--- config.mk ---
export PLATFORM = ihp-sg13g2
export DESIGN_NAME = pipe_stage_reg
export DESIGN_NICKNAME = d
export VERILOG_FILES = /design/src/rtl/pipe_stage_reg.sv
export SDC_FILE = /design/constraint.sdc
export NUM_CORES = 1
export LEC_CHECK = 0
export BUFFER_PORTS_ARGS = -buffer_cell sg13g2_buf_2
export CELL_PAD_IN_SITES_DETAIL_PLACEMENT = 1
export CELL_PAD_IN_SITES_GLOBAL_PLACEMENT = 1
export CORE_ASPECT_RATIO = 1.5
export CORE_MARGIN = 17
export CORE_UTILIZATION = 43
export CTS_CLUSTER_SIZE = 5
export DETAILED_ROUTE_END_ITERATION = 8
export GPL_TIMING_DRIVEN = 0
export PLACE_DENSITY = 0.83
export SYNTH_ARGS = -nofsm -noshare
export SYNTH_HDL_FRONTEND = slang
export SYNTH_SLANG_ARGS = --single-unit
--- constraint.sdc ---
create_clock -name clk -period 3.1 [get_ports clk]
set_input_delay 0.31 -clock clk [delete_from_list [all_inputs] [get_ports clk]]
set_output_delay 0.31 -clock clk [all_outputs]
set_load 0.005 [all_outputs]
--- src/rtl/pipe_stage_reg.sv ---
// pipe_stage_reg: valid/ready pipeline stage register carrying an
// opcode / rd / branch-result / ALU-result bundle, with synchronous flush
// and a saturating back-pressure counter.
// Build option: define PIPE_SKID_EN for a two-entry stage (main + skid)
// with a registered in_ready; otherwise a single-entry stage whose
// in_ready follows out_ready combinationally.
module pipe_stage_reg #(
    parameter int OP_W   = 5,
    parameter int RD_W   = 9,
    parameter int BR_W   = 7,
    parameter int DATA_W = 32,
    parameter int CNT_W  = 16
) (
    input  logic              clk,
    input  logic              rst_n,
    input  logic              flush,
    input  logic              in_valid,
    output logic              in_ready,
    input  logic [OP_W-1:0]   OpCode,
    input  logic [RD_W-1:0]   RdOut,
    input  logic [BR_W-1:0]   BranchResult,
    input  logic [DATA_W-1:0] AluResult,
    output logic              out_valid,
    input  logic              out_ready,
    output logic [OP_W-1:0]   OpCodeOut,
    output logic [RD_W-1:0]   RdOutOut,
    output logic [BR_W-1:0]   BranchResultOut,
    output logic [DATA_W-1:0] AluResultOut,
    output logic [CNT_W-1:0]  StallCnt
);

    logic accept;
    logic drain;
    logic load_main;
    logic [OP_W-1:0]   src_op;
    logic [RD_W-1:0]   src_rd;
    logic [BR_W-1:0]   src_br;
    logic [DATA_W-1:0] src_alu;

    assign accept = in_valid && in_ready;
    assign drain  = out_valid && out_ready;

`ifdef PIPE_SKID_EN
    logic              skid_valid;
    logic              load_skid;
    logic [OP_W-1:0]   skid_op;
    logic [RD_W-1:0]   skid_rd;
    logic [BR_W-1:0]   skid_br;
    logic [DATA_W-1:0] skid_alu;

    // in_ready comes straight from a flop, so out_ready never reaches it
    assign in_ready = !skid_valid;

    // main loads from skid when the skid entry moves up, else from the input
    always_comb begin
        load_main = 1'b0;
        load_skid = 1'b0;
        src_op    = OpCode;
        src_rd    = RdOut;
        src_br    = BranchResult;
        src_alu   = AluResult;
        if (!flush) begin
            if (skid_valid) begin
                load_main = drain;
                src_op    = skid_op;
                src_rd    = skid_rd;
                src_br    = skid_br;
                src_alu   = skid_alu;
            end else if (accept) begin
                load_main = !out_valid || out_ready;
                load_skid = out_valid && !out_ready;
            end
        end
    end

    // occupancy of main and skid; skid is only ever full behind a full main
    always_ff @(posedge clk or negedge rst_n) begin
        if (!rst_n) begin
            out_valid  <= 1'b0;
            skid_valid <= 1'b0;
        end else if (flush) begin
            out_valid  <= 1'b0;
            skid_valid <= 1'b0;
        end else if (skid_valid) begin
            if (drain)
                skid_valid <= 1'b0;
        end else if (accept) begin
            if (!out_valid || out_ready)
                out_valid <= 1'b1;
            else
                skid_valid <= 1'b1;
        end else if (drain) begin
            out_valid <= 1'b0;
        end
    end

    // skid data captures only when main is stalled full
    always_ff @(posedge clk or negedge rst_n) begin
        if (!rst_n) begin
            skid_op  <= '0;
            skid_rd  <= '0;
            skid_br  <= '0;
            skid_alu <= '0;
        end else if (load_skid) begin
            skid_op  <= OpCode;
            skid_rd  <= RdOut;
            skid_br  <= BranchResult;
            skid_alu <= AluResult;
        end
    end
`else
    assign in_ready = !out_valid || out_ready;

    // single entry: main only ever loads from the input
    always_comb begin
        load_main = accept && !flush;
        src_op    = OpCode;
        src_rd    = RdOut;
        src_br    = BranchResult;
        src_alu   = AluResult;
    end

    // main occupancy: flush beats accept beats drain
    always_ff @(posedge clk or negedge rst_n) begin
        if (!rst_n)
            out_valid <= 1'b0;
        else if (flush)
            out_valid <= 1'b0;
        else if (accept)
            out_valid <= 1'b1;
        else if (drain)
            out_valid <= 1'b0;
    end
`endif

    // output bundle changes only on a load; flush leaves it untouched
    always_ff @(posedge clk or negedge rst_n) begin
        if (!rst_n) begin
            OpCodeOut       <= '0;
            RdOutOut        <= '0;
            BranchResultOut <= '0;
            AluResultOut    <= '0;
        end else if (load_main) begin
            OpCodeOut       <= src_op;
            RdOutOut        <= src_rd;
            BranchResultOut <= src_br;
            AluResultOut    <= src_alu;
        end
    end

    // saturating count of stalled-output cycles, cleared only by reset
    always_ff @(posedge clk or negedge rst_n) begin
        if (!rst_n)
            StallCnt <= '0;
        else if (out_valid && !out_ready && (StallCnt != {CNT_W{1'b1}}))
            StallCnt <= StallCnt + CNT_W'(1);
    end

endmodule

--- ihp-sg13g2_excerpts/config.mk ---
# From ihp-sg13g2/config.mk (excerpt)
# A value set with ?= is a default, which the design's own settings replace.
export DONT_USE_CELLS += \
sg13g2_lgcp_1 \
sg13g2_sighold \
sg13g2_slgcp_1 \
sg13g2_dfrbp_2
export MIN_ROUTING_LAYER    ?= Metal2
export MAX_ROUTING_LAYER    ?= Metal5
--- ihp-sg13g2_excerpts/tech.lef ---
# From ihp-sg13g2/lef/sg13g2_tech.lef (excerpt)
LAYER Metal2
  TYPE ROUTING ;
  DIRECTION VERTICAL ;
  PITCH 0.48 ;
  WIDTH 0.20 ;
END Metal2
LAYER Metal3
  TYPE ROUTING ;
  DIRECTION HORIZONTAL ;
  PITCH 0.42 ;
  WIDTH 0.20 ;
END Metal3
LAYER Metal4
  TYPE ROUTING ;
  DIRECTION VERTICAL ;
  PITCH 0.48 ;
  WIDTH 0.20 ;
END Metal4
LAYER Metal5
  TYPE ROUTING ;
  DIRECTION HORIZONTAL ;
  PITCH 0.42 ;
  WIDTH 0.20 ;
END Metal5
# From ihp-sg13g2/lef/sg13g2_stdcell.lef (excerpt)
SITE CoreSite
  CLASS CORE ;
  SIZE 0.48 BY 3.78 ;
END CoreSite
--- ihp-sg13g2_excerpts/setRC.tcl ---
# From ihp-sg13g2/setRC.tcl (excerpt)
# Resistance in kohm and capacitance in pF, per um of wire. Final timing uses extracted values instead.
set_layer_rc -layer Metal2 -resistance 2.53519E-03 -capacitance 1.69121E-04
set_layer_rc -layer Metal3 -resistance 1.54329E-03 -capacitance 1.82832E-04
set_layer_rc -layer Metal4 -resistance 6.31424E-04 -capacitance 1.66454E-04
set_layer_rc -layer Metal5 -resistance 6.84051E-04 -capacitance 8.57431E-05
set_wire_rc -signal -resistance 2.07259E-03 -capacitance 1.73072E-04
set_wire_rc -clock -resistance 2.48603E-03 -capacitance 1.44812E-04
--- ihp-sg13g2_excerpts/cells.lib ---
/* Excerpt of the cell library that the flow read, with its values unchanged. It holds, for a
   selection of cell families, the type with the most instances after synthesis of run 1. It also
   covers part of the worst setup path after layout of run 1. Delay tables are given for some arcs
   of that path, cut to the rows and columns near its slews and loads. Where several tables fit an
   arc's edges, the slowest sets its delay; tables that set no delay on this path are left out.
   Everything else is left out. */
/* ihp-sg13g2/lib/sg13g2_stdcell_typ_1p20V_25C.lib */
library (sg13g2_stdcell_typ_1p20V_25C) {
  delay_model : table_lookup;
  capacitive_load_unit (1,pf);
  leakage_power_unit : "1pW";
  time_unit : "1ns";
  voltage_unit : "1V";
  nom_temperature : 25;
  nom_voltage : 1.2;
  operating_conditions (sg13g2_stdcell_typ_1p20V_25C) {
    process : 1;
    temperature : 25;
    voltage : 1.2;
  }
  lu_table_template (TIMING_DELAY_7x7ds1) {
    variable_1 : input_net_transition;
    variable_2 : total_output_net_capacitance;
  }
  cell (sg13g2_a21oi_1) {
    area : 9.072;
    cell_leakage_power : 114.477;
    pin (Y) {
      direction : "output";
      function : "!((A1*A2)+B1)";
    }
    pin (A1) {
      direction : "input";
      capacitance : 0.00301392;
    }
    pin (A2) {
      direction : "input";
      capacitance : 0.00304949;
    }
    pin (B1) {
      direction : "input";
      capacitance : 0.00287829;
    }
  }
  cell (sg13g2_buf_1) {
    area : 7.2576;
    pin (X) {
      direction : "output";
      function : "A";
      timing () {
        related_pin : "A";
        timing_sense : positive_unate;
        timing_type : combinational;
        cell_rise (TIMING_DELAY_7x7ds1) {
          index_1 ("0.0186, 0.0966");
          index_2 ("0.0234, 0.039, 0.0648");
          values ( \
            "0.115315, 0.158891, 0.230819", \
            "0.149228, 0.192875, 0.26469" \
          );
        }
      }
    }
    pin (A) {
      direction : "input";
      capacitance : 0.00226339;
    }
  }
  cell (sg13g2_buf_2) {
    area : 9.072;
    pin (X) {
      direction : "output";
      function : "A";
      timing () {
        related_pin : "A";
        timing_sense : positive_unate;
        timing_type : combinational;
        cell_rise (TIMING_DELAY_7x7ds1) {
          index_1 ("0.0186, 0.0966, 0.174, 0.3294");
          index_2 ("0.001, 0.0468, 0.078");
          values ( \
            "0.0560683, 0.126202, 0.169967", \
            "0.0935084, 0.164723, 0.20844", \
            "0.117733, 0.190429, 0.234213", \
            "0.152792, 0.229717, 0.272788" \
          );
        }
      }
    }
    pin (A) {
      direction : "input";
      capacitance : 0.00261926;
    }
  }
  cell (sg13g2_dfrbpq_1) {
    area : 48.9888;
    cell_leakage_power : 510.516;
    pin (Q) {
      direction : "output";
      function : "IQ";
      timing () {
        related_pin : "CLK";
        timing_sense : non_unate;
        timing_type : rising_edge;
        cell_fall (TIMING_DELAY_7x7ds1) {
          index_1 ("0.0186, 0.0966, 0.174");
          index_2 ("0.001, 0.0234, 0.039");
          values ( \
            "0.154285, 0.209118, 0.243731", \
            "0.191894, 0.246853, 0.281603", \
            "0.217177, 0.272107, 0.306819" \
          );
        }
      }
    }
    pin (CLK) {
      direction : "input";
      capacitance : 0.00276968;
    }
    pin (D) {
      direction : "input";
      capacitance : 0.00141962;
    }
    pin (RESET_B) {
      direction : "input";
      capacitance : 0.00508666;
    }
    ff (IQ,IQN) {
      clear : "RESET_B'";
      clocked_on : "CLK";
      next_state : "D";
    }
  }
  cell (sg13g2_mux2_1) {
    area : 18.144;
    cell_leakage_power : 246.339;
    pin (X) {
      direction : "output";
      function : "(!S*A0)+(S*A1)";
      timing () {
        related_pin : "S";
        timing_sense : negative_unate;
        timing_type : combinational;
        when : "(A0 * !A1)";
        cell_fall (TIMING_DELAY_7x7ds1) {
          index_1 ("0.174, 0.3294, 0.6408");
          index_2 ("0.001, 0.0234");
          values ( \
            "0.193266, 0.259153", \
            "0.223782, 0.289763", \
            "0.268417, 0.334422" \
          );
        }
      }
    }
    pin (A0) {
      direction : "input";
      capacitance : 0.00278055;
    }
    pin (A1) {
      direction : "input";
      capacitance : 0.00288461;
    }
    pin (S) {
      direction : "input";
      capacitance : 0.00505031;
    }
  }
  cell (sg13g2_nor2b_2) {
    area : 12.7008;
    pin (Y) {
      direction : "output";
      function : "!(A+!B_N)";
      timing () {
        related_pin : "B_N";
        timing_sense : positive_unate;
        timing_type : combinational;
        cell_fall (TIMING_DELAY_7x7ds1) {
          index_1 ("0.0186, 0.0966, 0.174");
          index_2 ("0.001, 0.0468, 0.078");
          values ( \
            "0.0700496, 0.129777, 0.165906", \
            "0.10684, 0.167617, 0.203814", \
            "0.131482, 0.193655, 0.229943" \
          );
        }
      }
    }
    pin (A) {
      direction : "input";
      capacitance : 0.00567165;
    }
    pin (B_N) {
      direction : "input";
      capacitance : 0.00268047;
    }
  }
  cell (sg13g2_nor3_1) {
    area : 9.072;
    pin (Y) {
      direction : "output";
      function : "!(A+B+C)";
      timing () {
        related_pin : "C";
        timing_sense : negative_unate;
        timing_type : combinational;
        cell_rise (TIMING_DELAY_7x7ds1) {
          index_1 ("0.0186, 0.0966");
          index_2 ("0.001, 0.0234");
          values ( \
            "0.05497, 0.255903", \
            "0.079928, 0.28532" \
          );
        }
      }
    }
    pin (A) {
      direction : "input";
      capacitance : 0.00301098;
    }
    pin (B) {
      direction : "input";
      capacitance : 0.00302226;
    }
    pin (C) {
      direction : "input";
      capacitance : 0.00289876;
    }
  }
}
* After elaboration in Yosys (flattened, before gate mapping) *
Cells that the tools add are included.

cells by class
  $add $sub $neg = 1
  eq/ne operators = 1
  muxes and demuxes = 3
  reductions and logical operators = 10

operator list
  kind                                                              number
  16-bit by 1-bit adder with 16-bit output (second input constant)  1
  16-bit != test (second input constant)                            1
  1-bit logical AND                                                 5
  1-bit logical NOT                                                 3
  1-bit two-way mux                                                 3
  3-bit nonzero test                                                1
  1-bit logical OR                                                  1

storage, ports and cells
  register bits after elaboration = 70
  input bits = 58

* Longest topological paths before layout *
Gate-level depths: netlist of run 1.

  depth in word-level cells = 5
  mapped depth = 6
  mapped depth without buffers = 5

* Least setup slack after synthesis of run 1 *
OpenSTA, ideal clock, no wires.

  kind = in2reg
  from = input out_ready
  to = register StallCnt[13]
  data arrival time = 1.005 ns
  data required time = 2.978 ns
  setup slack = 1.974 ns
  cell stages on the path = 6
  path buffers = 1
  cells stage by stage = nor2b_2 > inv_4 > or3_1 > buf_4 > nor4_2 > mux2_1

between the ends
  word-level cells in the longest chain between the ends = 3

RTL lines
  element                          line  source
  start: declaration               24    input logic out_ready,
  1-bit logical NOT                155   else if (out_valid && !out_ready && (StallCnt != {CNT_W{1'b1}}))
  1-bit logical AND (2 in series)  155
  end signal: assignment           156   StallCnt <= StallCnt + CNT_W'(1);
  end: declaration                 29    output logic [CNT_W-1:0] StallCnt

No other way between the ends.
A chain may end at the register's enable or synchronous reset.

* Worst setup path after layout of run 1 *
  from = register out_valid
  to = register AluResultOut[14]

between the ends
  word-level cells in the longest chain between the ends = 4

RTL lines
  element                   line  source
  start: declaration        23    output logic out_valid,
  start signal: assignment  126   out_valid <= 1'b0;
  start signal: assignment  128   out_valid <= 1'b0;
  start signal: assignment  130   out_valid <= 1'b1;
  1-bit logical NOT         112   assign in_ready = !out_valid || out_ready;
  1-bit logical OR          112
  1-bit logical AND         40    assign accept = in_valid && in_ready;
  1-bit logical AND         116   load_main = accept && !flush;
  end signal: assignment    147   AluResultOut <= src_alu;
  end: declaration          28    output logic [DATA_W-1:0] AluResultOut,

No other way between the ends.

* Cells and area after synthesis of run 1, for the excerpt's cell types *
instances and area
  cell              number  total area (sq um)
  dfrbpq_1          70      3429.2
  mux2_1            58      1052.4
  a21oi_1           7       63.5
  buf_2             7       63.5
  nor2b_2           1       12.7
  nor3_1            1       9.1
  other types (21)  49      520.7
  all cells         193     5151.0

* Slew, load and delay along the final worst setup path of run 1 *
Extracted parasitics: loads include the wires, and delays are computed at the effective capacitance, not at the whole load.

launch
  kind = reg2reg
  launch clock arrival = 0.3230 ns

arc by arc
  cell      arc     edge in and out  input wire delay (ns)  input slew (ns)  fanout  load (pF)  cell delay (ns)  output arrival (ns)
  dfrbpq_1  CLK->Q  rise->fall       0.0000                 0.0311           2       0.0084     0.1783           0.5013
  nor2b_2   B_N->Y  fall->fall       0.0001                 0.0346           5       0.0260     0.1102           0.6116
  nor3_1    C->Y    fall->rise       0.0001                 0.0560           1       0.0038     0.0926           0.7043
  buf_2     A->X    rise->rise       0.0000                 0.0905           8       0.0490     0.1641           0.8685
  buf_2     A->X    rise->rise       0.0009                 0.1067           3       0.0193     0.1250           0.9944
  buf_1     A->X    rise->rise       0.0001                 0.0516           8       0.0565     0.2213           1.2158
  mux2_1    S->X    rise->fall       0.0009                 0.2344           1       0.0059     0.2195           1.4362

end of the path
  data arrival time = 1.4362 ns
  data required time = 3.3054 ns
  setup slack = 1.8692 ns

==> impl_metrics.py, run 1 <==
metrics = {
    "pwr": {
        "switching_power_mw": 0.409,
        "power.density_nw_per_um2": 344,
        "ir_drop_v": 0.00193,
        "combPwrFrac_pct": 12.0,
        "total_leakage_power_nw": 301,
        "intPower_mw": 1.96,
        "swShare_pct": 17.3,
        "pwr-share-seq_pct": 61.1,
        "power_frac_clock_pct": 27.0,
    },
    "die": {
        "ios": 129,
        "std_cell_rows": 34,
        "initial_core_util_pct": 45.1,
        "die_area_sq_um": 20700,
        "die_w_um": 123,
        "die_y_um": 168,
        "nWellTaps": 0,
        "core_sq_um": 11400,
    },
    "timing": {
        "post-route-period-util_pct": 39.7,
        "drv_fanout": 1,
        "fin_setup_tns_ns": 0,
        "fin_skew_ns": 0.00270,
        "fin_crit_ns": 1.23,
        "drv_slew": 0,
        "tightest_slew_ns": 0.253,
        "relSlewSlack_pct": 89.9,
        "hold_viol": 0,
        "rsz0062_at_grt": "false",
        "fmax_ghz": 0.812,
        "setup_viol": 0,
    },
    "synthesis": {
        "yosysWarningCount": 1,
        "ys_ff_latch": 70,
        "synth_area_per_cell_sq_um": 26.7,
        "synthCells": 193,
        "synthesis.nets": 251,
        "yosysSeqAreaShare_pct": 66.6,
        "syn_area_sq_um": 5150,
        "ys_types": 27,
        "synthFlopType": "dfrbpq_1",
    },
    "global_route": {
        "first_global_vias": 2258,
        "grt_start_max_net_pins": 17,
        "antenna_found_initial": 0,
        "gr-total-overflow": 0,
        "grt_pass1_wl_um": 17100,
        "track_usage_pct": 7.70,
    },
    "detailed_routing": {
        "drc_errors": 0,
        "avgRoutedWirePerCell_um": 31.2,
        "vias_per_cell": 5.49,
        "metal2_length_um": 6770,
        "drtIter0Drc": 92,
        "firstDrtPassIters": 4,
        "ant_nets": 0,
        "wirelength_um": 11400,
        "wl_metal4_um": 82,
        "wl_metal3_um": 4520,
        "num_vias": 2000,
    },
    "finish": {
        "multi_input_area_sq_um": 1610,
        "drive_gt1_share_pct": 44.5,
        "fillers": 693,
        "regArea_sq_um": 3430,
        "antenna_cells": 0,
        "fin_nets": 414,
        "areaGrowthSynthToFinish_pct": 33.5,
        "final_design_area_no_fill_sq_um": 6870,
    },
    "clock_tree": {
        "root_buffer": "buf_4",
        "cts_tree": "built",
        "numCtsBuffers": 17,
        "cts.path.max_buffers": 2,
        "clk_latency_ns": 0.32,
        "post-cts-setup-buffer-count": 0,
        "cts_resized": 0,
        "cts_sinks": 70,
        "h-tree-depth": 4,
        "hold_buffers": 0,
        "cts.clk_slew.worst_paths_ns": 0.03,
    },
    "min_path": {
        "min_path_cells": 2,
        "hp-start": "flush",
        "hp-class": "primary input to flop",
        "min_to": "out_valid",
    },
    "run_status": {
        "violations": "max-fanout violations",
        "run_status": "finished, violations left",
    },
    "setup_path": {
        "start_kind": "flop",
        "worstPathArrival_ns": 1.44,
        "reg2reg_to": "AluResultOut[14]",
        "cp.required_ns": 3.31,
        "crit_path_max_fanout": 8,
        "timing.rr.start": "out_valid",
        "r2r_setup_slack_ns": 1.87,
        "end_kind": "flop",
        "worstRegToRegCells": 6,
        "critPathKind": "flop to flop",
    },
    "place": {
        "hpwl_um": 9300,
        "place_congestion": 0.529,
        "postPlaceCellArea_sq_um": 6430,
        "portBuffers": 128,
    },
    "job": {
        "maxCapViolCount": 0,
    },
}
-- critical path, stage by stage, from the launching register on --
cell,delay [ns]
dfrbpq_1,0.18
nor2b_2,0.11
nor3_1,0.09
buf_2,0.16
buf_2,0.13
buf_1,0.22
mux2_1,0.22
-- flip-flops by register name (all words and copies together) (netlist names) --
name and flops:
AluResultOut 32, StallCnt 16, RdOutOut 9, BranchResultOut 7, OpCodeOut 5, out_valid 1
-- layout make-up --
class	instances	area share [%]
Inverter	6	0.554
Clock inverter	10	0.792
Buffer	8	1.13
Clock buffer	17	5.70
Timing Repair Buffer	144	18.6
Multi-Input combinational cell	109	23.4
Sequential cell	70	49.9
-- cell usage in the layout (no fill, tap or decap) --
master,n
or4_1,1
o21ai_1,3
inv_1,15
a21o_1,1
nor4_2,4
nor3_1,1
nand2b_1,1
or3_1,1
buf_8,16
buf_2,135
nor2_2,1
nor3_2,2
nand4_1,4
mux2_1,58
buf_4,2
nand2_1,6
or2_1,1
a22oi_1,1
dfrbpq_1,70
buf_1,16
xor2_1,1
nand3_1,2
and3_1,1
inv_4,1
and2_1,4
nor2_1,6
a21oi_1,7
xnor2_1,2
nor2b_2,1
-- synth_stat cells, drive strengths merged, types with 2 or more instances --
cell type  instances  area [sq um]
and2               4          36.3
xnor2              2          29.0
mux2              58          1050
nand4              4          43.5
nand3              2          18.1
dfrbpq            70          3430
buf                8          78.0
a21oi              7          63.5
nor2               7          54.4
nand2              6          43.5
inv                6          38.1
nor3               3          41.7
o21ai              3          27.2
nor4               4          87.1
-- per-layer routing --
layer / track usage (%) / part of all wire, %
Metal5: 0 / 0
Metal2: 21.1 / 60
Metal3: 10.7 / 40
Metal4: 0.409 / 0.72
-- per-stage QoR --
stage	power, mW	instances	hold WS [ns]	util [%]	worst slack (ns)
2_1_floorplan	1.55	193	0.284	-	1.97
3_3_place_gp	1.73	321	0.293	55.3	1.70
3_5_place_dp	1.75	337	0.299	56.3	1.70
4_1_cts	2.39	364	0.0955	60.2	1.83
5_1_grt	2.46	364	0.0861	60.2	1.75
6_report	2.37	364	0.104	60.2	1.87
-- worst max path at each step --
stage / from / slack, ns / to
after global placement: rst_n / 1.70 / BranchResultOut[4]
after detailed placement: out_ready / 1.70 / AluResultOut[14]
after floorplan: out_ready / 1.97 / StallCnt[13]
final: out_valid / 1.87 / AluResultOut[14]
after CTS: out_valid / 1.83 / AluResultOut[13]
after global routing: out_valid / 1.75 / AluResultOut[13]
-- cell families after synthesis --
group	share of synthesized area (%)
AND/OR/NAND/NOR	7.68
flip-flops	66.6
AO/OA/AOI/OAI	2.22
XOR/XNOR	0.845
multiplexers	20.4
buffers and inverters	2.25
-- power groups by stage --
stage	Sequential [mW]	Combinational, mW	Clock, mW
3_3_place_gp	1.45	0.276	0
2_1_floorplan	1.45	0.103	0
4_1_cts	1.45	0.292	0.651
3_5_place_dp	1.46	0.290	0
5_1_grt	1.46	0.311	0.688
6_report	1.44	0.283	0.638
No activity file was read; power rests on OpenSTA's default activity.
==> run 2, diff against run 1 <==
--- a/config.mk
+++ b/config.mk
@@ -10,11 +10,11 @@
 export CELL_PAD_IN_SITES_GLOBAL_PLACEMENT = 1
 export CORE_ASPECT_RATIO = 1.5
 export CORE_MARGIN = 17
-export CORE_UTILIZATION = 43
+export CORE_UTILIZATION = 40
 export CTS_CLUSTER_SIZE = 5
 export DETAILED_ROUTE_END_ITERATION = 8
 export GPL_TIMING_DRIVEN = 0
-export PLACE_DENSITY = 0.83
+export PLACE_DENSITY = 0.78
 export SYNTH_ARGS = -nofsm -noshare
 export SYNTH_HDL_FRONTEND = slang
 export SYNTH_SLANG_ARGS = --single-unit
==> constraint.sdc (replaced) <==
create_clock -name clk -period 1.25 [get_ports clk]
set_input_delay 0.125 -clock clk [delete_from_list [all_inputs] [get_ports clk]]
set_output_delay 0.125 -clock clk [all_outputs]
set_load 0.005 [all_outputs]
==> run 2 against run 1 <==
  * The run still ends with max-fanout violations unresolved
  * Setup slack got worse by 1.8 ns
  * Combinational power rose to 3.0 times the previous value
  * Sequential power rose by 150%
  * Non-clock buffer count rose by 59
  * Flip-flop and latch count did not move
  * Wire length rose by 23%
  * Largest power group unchanged
  * Via count rose by 17%
  * Largest cell class unchanged
  * Cell count rose by 16%
  * Design area rose by 14%
  * Clock power rose to 2.5 times the previous value
==> impl_metrics.py, run 2 (same netlist as run 1, synthesis figures left out) <==
metrics = {
    "run_status": {
        "run_status": "finished, violations left",
        "violations": "max-fanout violations",
    },
    "detailed_routing": {
        "metal2_length_um": 9270,
        "vias_per_cell": 5.51,
        "firstDrtPassIters": 4,
        "ant_nets": 0,
        "wirelength_um": 14000,
        "drc_errors": 0,
        "wl_metal4_um": 133,
        "avgRoutedWirePerCell_um": 33.2,
        "drtIter0Drc": 127,
        "num_vias": 2332,
        "wl_metal3_um": 4610,
    },
    "die": {
        "die_y_um": 173,
        "nWellTaps": 0,
        "core_sq_um": 12500,
        "std_cell_rows": 36,
        "ios": 129,
        "die_w_um": 127,
        "die_area_sq_um": 21900,
        "initial_core_util_pct": 41.1,
    },
    "timing": {
        "drv_fanout": 1,
        "fin_skew_ns": 0.00457,
        "post-route-period-util_pct": 95.9,
        "fmax_ghz": 0.834,
        "fin_setup_tns_ns": 0,
        "drv_slew": 0,
        "relSlewSlack_pct": 89.9,
        "hold_viol": 0,
        "setup_viol": 0,
        "fin_crit_ns": 1.20,
        "rsz0062_at_grt": "false",
        "tightest_slew_ns": 0.253,
    },
    "clock_tree": {
        "cts_sinks": 70,
        "clk_latency_ns": 0.33,
        "numCtsBuffers": 17,
        "cts.path.max_buffers": 2,
        "root_buffer": "buf_4",
        "h-tree-depth": 4,
        "cts.clk_slew.worst_paths_ns": 0.03,
        "cts_tree": "built",
    },
    "global_route": {
        "metal2_usage_pct": 27.8,
        "grt-busiest-layer": "Metal2",
        "grt_start_max_net_pins": 17,
        "use_metal3_pct": 10.7,
        "track_usage_pct": 9.16,
        "first_global_vias": 2563,
        "use_metal4_pct": 0,
        "grt_pass1_wl_um": 21000,
        "gr-total-overflow": 0,
        "antenna_found_initial": 0,
    },
    "finish": {
        "antenna_cells": 0,
        "top_register": "AluResultOut",
        "largest_register_ffs": 32,
        "fin_nets": 473,
        "fillers": 736,
        "layout_commonest_cell": "buf_2",
        "drive_gt1_share_pct": 39.7,
        "top_regs": "AluResultOut x32, StallCnt x16, RdOutOut x9",
        "areaGrowthSynthToFinish_pct": 51.7,
        "final_cell_mix": "buf_2 (141), dfrbpq_1 (70), mux2_1 (58)",
    },
    "place": {
        "place_congestion": 0.473,
        "hpwl_um": 9670,
        "portBuffers": 128,
    },
    "pwr": {
        "power.density_nw_per_um2": 775,
        "ir_drop_v": 0.00981,
        "total_leakage_power_nw": 326,
        "finalPower_mw": 6.06,
    },
    "min_path": {
        "hp-class": "primary input to flop",
        "min_path_cells": 4,
        "min_to": "StallCnt[0]",
        "hp-start": "out_ready",
    },
    "setup_path": {
        "timing.rr.start": "out_valid",
        "r2r_setup_slack_ns": 0.05,
        "critPathKind": "flop to flop",
        "crit_path_max_fanout": 8,
        "end_kind": "flop",
        "cp.required_ns": 1.46,
        "start_kind": "flop",
        "reg2reg_to": "AluResultOut[12]",
        "worstPathArrival_ns": 1.41,
        "worstRegToRegCells": 6,
    },
    "job": {
        "maxCapViolCount": 0,
    },
}
[run 2: cell count changes in the layout (fill, tap and decap cells not counted), sizes merged]
cell / before / now
buf: 169 / 173
dlygate4sd3: 0 / 55
[run 2: what timing repair did]
| action | in CTS | in global routing |
|---|---|---|
| hold buffers | 55 | 0 |
| setup buffers | 0 | 2 |
| gates cloned | 0 | 0 |
| gates resized for setup | 5 | 0 |
| hold endpoints to repair | 54 | 0 |
| setup endpoints to repair | 27 | 2 |
| pin swaps | 0 | 2 |
[run 2: layout make-up]
type | count | area (sq um) | share of cell area, %
Multi-Input combinational cell | 109 | 1610 | 20.6
Buffer | 8 | 78.0 | 0.999
Clock inverter | 10 | 54.4 | 0.697
Inverter | 6 | 38.1 | 0.488
Timing Repair Buffer | 203 | 2220 | 28.4
Clock buffer | 17 | 392 | 5.02
Sequential cell | 70 | 3430 | 43.9
[run 2: per-layer routing]
layer,vias up,part of all wire (%)
Metal1,1193,-
Metal3,19,33
Metal4,2,0.95
Metal2,1118,66
Metal5,-,0.050
[run 2: where the power goes]
group	internal, mW	switching (mW)
clock	0.987	0.624
combinational	0.519	0.332
sequential	3.44	0.150
[run 2: how the worst max path moves through the flow]
stage | start | to | slack [ns] | cells after the start
floorplan | out_valid | StallCnt[13] | 0.20 | 6
global placement | rst_n | RdOutOut[1] | 0.009 | 1
detailed placement | rst_n | StallCnt[8] | 0.01 | 5
CTS | out_valid | AluResultOut[12] | 0.07 | 6
global route | StallCnt[0] | StallCnt[13] | 0.004 | 5
finish | out_valid | AluResultOut[12] | 0.05 | 6
[run 2: critical path, stage by stage, from the launching register on]
cell and delay, ns:
dfrbpq_1 0.18, nor2b_2 0.11, nor3_1 0.11, buf_2 0.17, buf_2 0.14, buf_2 0.16, mux2_1 0.20
[run 2: metrics by stage]
| stage | worst slack [ns] | hold slack, ns | cells | instance area (sq um) | util [%] |
|---|---|---|---|---|---|
| after floorplan | 0.201 | 0.178 | 193 | 5150 | - |
| after global placement | 0.00917 | 0.245 | 321 | 6310 | 50.3 |
| after detailed placement | 0.0145 | 0.249 | 339 | 6440 | 51.4 |
| after CTS | 0.0745 | 0.0428 | 421 | 7800 | 62.2 |
| after global routing | 0.00423 | 0.0400 | 423 | 7810 | 62.3 |
| final | 0.0508 | 0.0546 | 423 | 7810 | 62.3 |
==> run 3, diff against run 2 <==
--- a/config.mk
+++ b/config.mk
@@ -10,11 +10,12 @@
 export CELL_PAD_IN_SITES_GLOBAL_PLACEMENT = 1
 export CORE_ASPECT_RATIO = 1.5
 export CORE_MARGIN = 17
-export CORE_UTILIZATION = 40
+export CORE_UTILIZATION = 30
+export CTS_BUF_LIST = sg13g2_buf_8
 export CTS_CLUSTER_SIZE = 5
 export DETAILED_ROUTE_END_ITERATION = 8
 export GPL_TIMING_DRIVEN = 0
-export PLACE_DENSITY = 0.78
+export PLACE_DENSITY = 0.6
 export SYNTH_ARGS = -nofsm -noshare
 export SYNTH_HDL_FRONTEND = slang
 export SYNTH_SLANG_ARGS = --single-unit
==> run 3 against run 2 <==
  * The run still ends with max-fanout violations unresolved
  * Fmax grew 2.5%
  * Clock power barely moved
  * Clock-buffer cell count did not move
==> impl_metrics.py, run 3 (same netlist as run 1, synthesis figures left out) <==
metrics = {
    "pwr": {
        "power_frac_clock_pct": 27.6,
        "swShare_pct": 17.3,
        "intPower_mw": 4.89,
        "switching_power_mw": 1.03,
        "combPwrFrac_pct": 11.9,
        "finalPower_mw": 5.91,
        "total_leakage_power_nw": 618,
        "ir_drop_v": 0.00511,
        "power.density_nw_per_um2": 854,
        "pwr-share-seq_pct": 60.5,
    },
    "setup_path": {
        "cp.required_ns": 1.36,
        "cp_num_cells": 6,
        "crit_path_max_fanout": 6,
        "slowest_stage": "dfrbpq_1",
        "worstPathArrival_ns": 1.28,
        "timing.rr.start": "out_valid",
        "worstRegToRegCells": 6,
        "critPathKind": "flop to flop",
        "crit_chain": "nor2b_2, inv_4, or3_1, buf_4, nor4_2, mux2_1",
        "start_kind": "flop",
        "end_kind": "flop",
        "cpPeakStageDelay_ns": 0.19,
        "path_delay_family": "simple AND/OR/NAND/NOR gates",
        "r2r_setup_slack_ns": 0.08,
        "cp.buffers_inverters": 2,
        "reg2reg_to": "StallCnt[13]",
    },
    "timing": {
        "tightest_slew_ns": 0.252,
        "rsz0062_at_grt": "false",
        "post-route-period-util_pct": 93.6,
        "fmax_ghz": 0.854,
        "holdWs_ns": 0.0878,
        "relSlewSlack_pct": 89.9,
        "drv_fanout": 1,
        "fin_skew_ns": 0.00260,
        "hold_viol": 0,
        "drv_slew": 0,
        "setup_viol": 0,
        "fin_crit_ns": 1.17,
    },
    "global_route": {
        "grt-busiest-layer": "Metal2",
        "use_metal3_pct": 9.53,
        "grt_start_max_net_pins": 17,
        "track_usage_pct": 5.92,
        "antenna_found_initial": 0,
        "gr-total-overflow": 0,
        "use_metal4_pct": 0,
        "first_global_vias": 2304,
        "grt_pass1_wl_um": 17400,
        "metal2_usage_pct": 14.6,
    },
    "die": {
        "die_y_um": 194,
        "core_sq_um": 16500,
        "std_cell_rows": 41,
        "die_area_sq_um": 27400,
        "ios": 129,
        "initial_core_util_pct": 31.2,
        "die_w_um": 141,
        "nWellTaps": 0,
    },
    "detailed_routing": {
        "ant_nets": 0,
        "drc_errors": 0,
        "avgRoutedWirePerCell_um": 31.9,
        "num_vias": 1998,
        "firstDrtPassIters": 4,
        "vias_per_cell": 5.46,
        "wirelength_um": 11700,
        "drtIter0Drc": 53,
    },
    "clock_tree": {
        "root_buffer": "buf_8",
        "post-cts-setup-buffer-count": 0,
        "cts_tree": "built",
        "cts.clk_slew.worst_paths_ns": 0.03,
        "clk_latency_ns": 0.23,
        "h-tree-depth": 4,
        "numCtsBuffers": 17,
        "cts.path.max_buffers": 2,
        "cts_sinks": 70,
    },
    "finish": {
        "fin_util_pct": 41.9,
        "fin_nets": 416,
        "top_regs": "AluResultOut x32, StallCnt x16, RdOutOut x9",
        "antenna_cells": 0,
        "layout_commonest_cell": "buf_2",
        "final_cell_mix": "buf_2 (139), dfrbpq_1 (70), mux2_1 (58)",
        "drive_gt1_share_pct": 45.6,
        "areaGrowthSynthToFinish_pct": 34.4,
        "top_register": "AluResultOut",
        "largest_register_ffs": 32,
        "fillers": 1098,
    },
    "min_path": {
        "hp-class": "primary input to flop",
        "min_to": "AluResultOut[25]",
        "hp-start": "AluResult[25]",
        "min_path_cells": 2,
    },
    "place": {
        "hpwl_um": 9400,
        "place_congestion": 0.517,
        "portBuffers": 128,
    },
    "job": {
        "maxCapViolCount": 0,
    },
    "run_status": {
        "run_status": "finished, violations left",
        "violations": "max-fanout violations",
    },
}
## run 3: cell count changes in the layout (fill, tap and decap cells not counted)
cell and delta:
buf_8 +1, buf_2 -2, dlygate4sd3_1 -54, buf_1 -2
## run 3: through the flow
| stage | setup TNS (ns) | cell area [sq um] | worst slack, ns | instances |
|---|---|---|---|---|
| 3_5_place_dp | -0.440 | 6440 | -0.0396 | 338 |
| 4_1_cts | 0 | 6900 | 0.00422 | 365 |
| 2_1_floorplan | 0 | 5150 | 0.201 | 193 |
| 3_3_place_gp | -0.822 | 6310 | -0.0302 | 321 |
| 6_report | 0 | 6920 | 0.0796 | 366 |
| 5_1_grt | 0 | 6920 | 0.000532 | 366 |
## run 3: power groups by stage
stage | registers (mW) | clock network (mW) | logic (mW)
after floorplan | 3.59 | 0 | 0.257
after detailed placement | 3.60 | 0 | 0.721
after CTS | 3.59 | 1.68 | 0.723
after global routing | 3.62 | 1.78 | 0.775
final | 3.58 | 1.63 | 0.703
after global placement | 3.60 | 0 | 0.696
## run 3: worst max-delay path by stage
stage | slack, ns | start | end
final | 0.08 | out_valid | StallCnt[13]
after global routing | 0.0005 | out_valid | AluResultOut[20]
after CTS | 0.004 | out_valid | AluResultOut[30]
after detailed placement | -0.04 | out_valid | AluResultOut[19]
after global placement | -0.03 | rst_n | AluResultOut[31]
after floorplan | 0.20 | out_valid | StallCnt[13]
## run 3: metal layers
metal	wire [um]	part of all wire, %
Metal5	0	0
Metal2	6460	55
Metal4	0	0
Metal3	5210	45
## run 3: cell type report
| type | instances | area [sq um] | share of cell area, % |
|---|---|---|---|
| plain buffers | 8 | 83.5 | 1.21 |
| clock buffers | 17 | 401 | 5.79 |
| clock inverters | 10 | 54.4 | 0.786 |
| inverters | 6 | 38.1 | 0.550 |
| multi-input cells | 109 | 1610 | 23.2 |
| flip-flops and latches | 70 | 3430 | 49.5 |
| repair buffers | 146 | 1310 | 18.9 |
## run 3: timing repair
action | 4_1_cts | 5_1_grt
cloned | 0 | 0
endpoints found under the hold margin | 0 | 1
setup endpoints to repair | 21 | 26
hold buffers | 0 | 1
resized for setup | 3 | 3
## run 3: worst reg2reg max path, stage by stage (launching register included)
cell and delay (ns):
dfrbpq_1 0.19, nor2b_2 0.19, inv_4 0.07, or3_1 0.16
buf_4 0.10, nor4_2 0.16, mux2_1 0.19
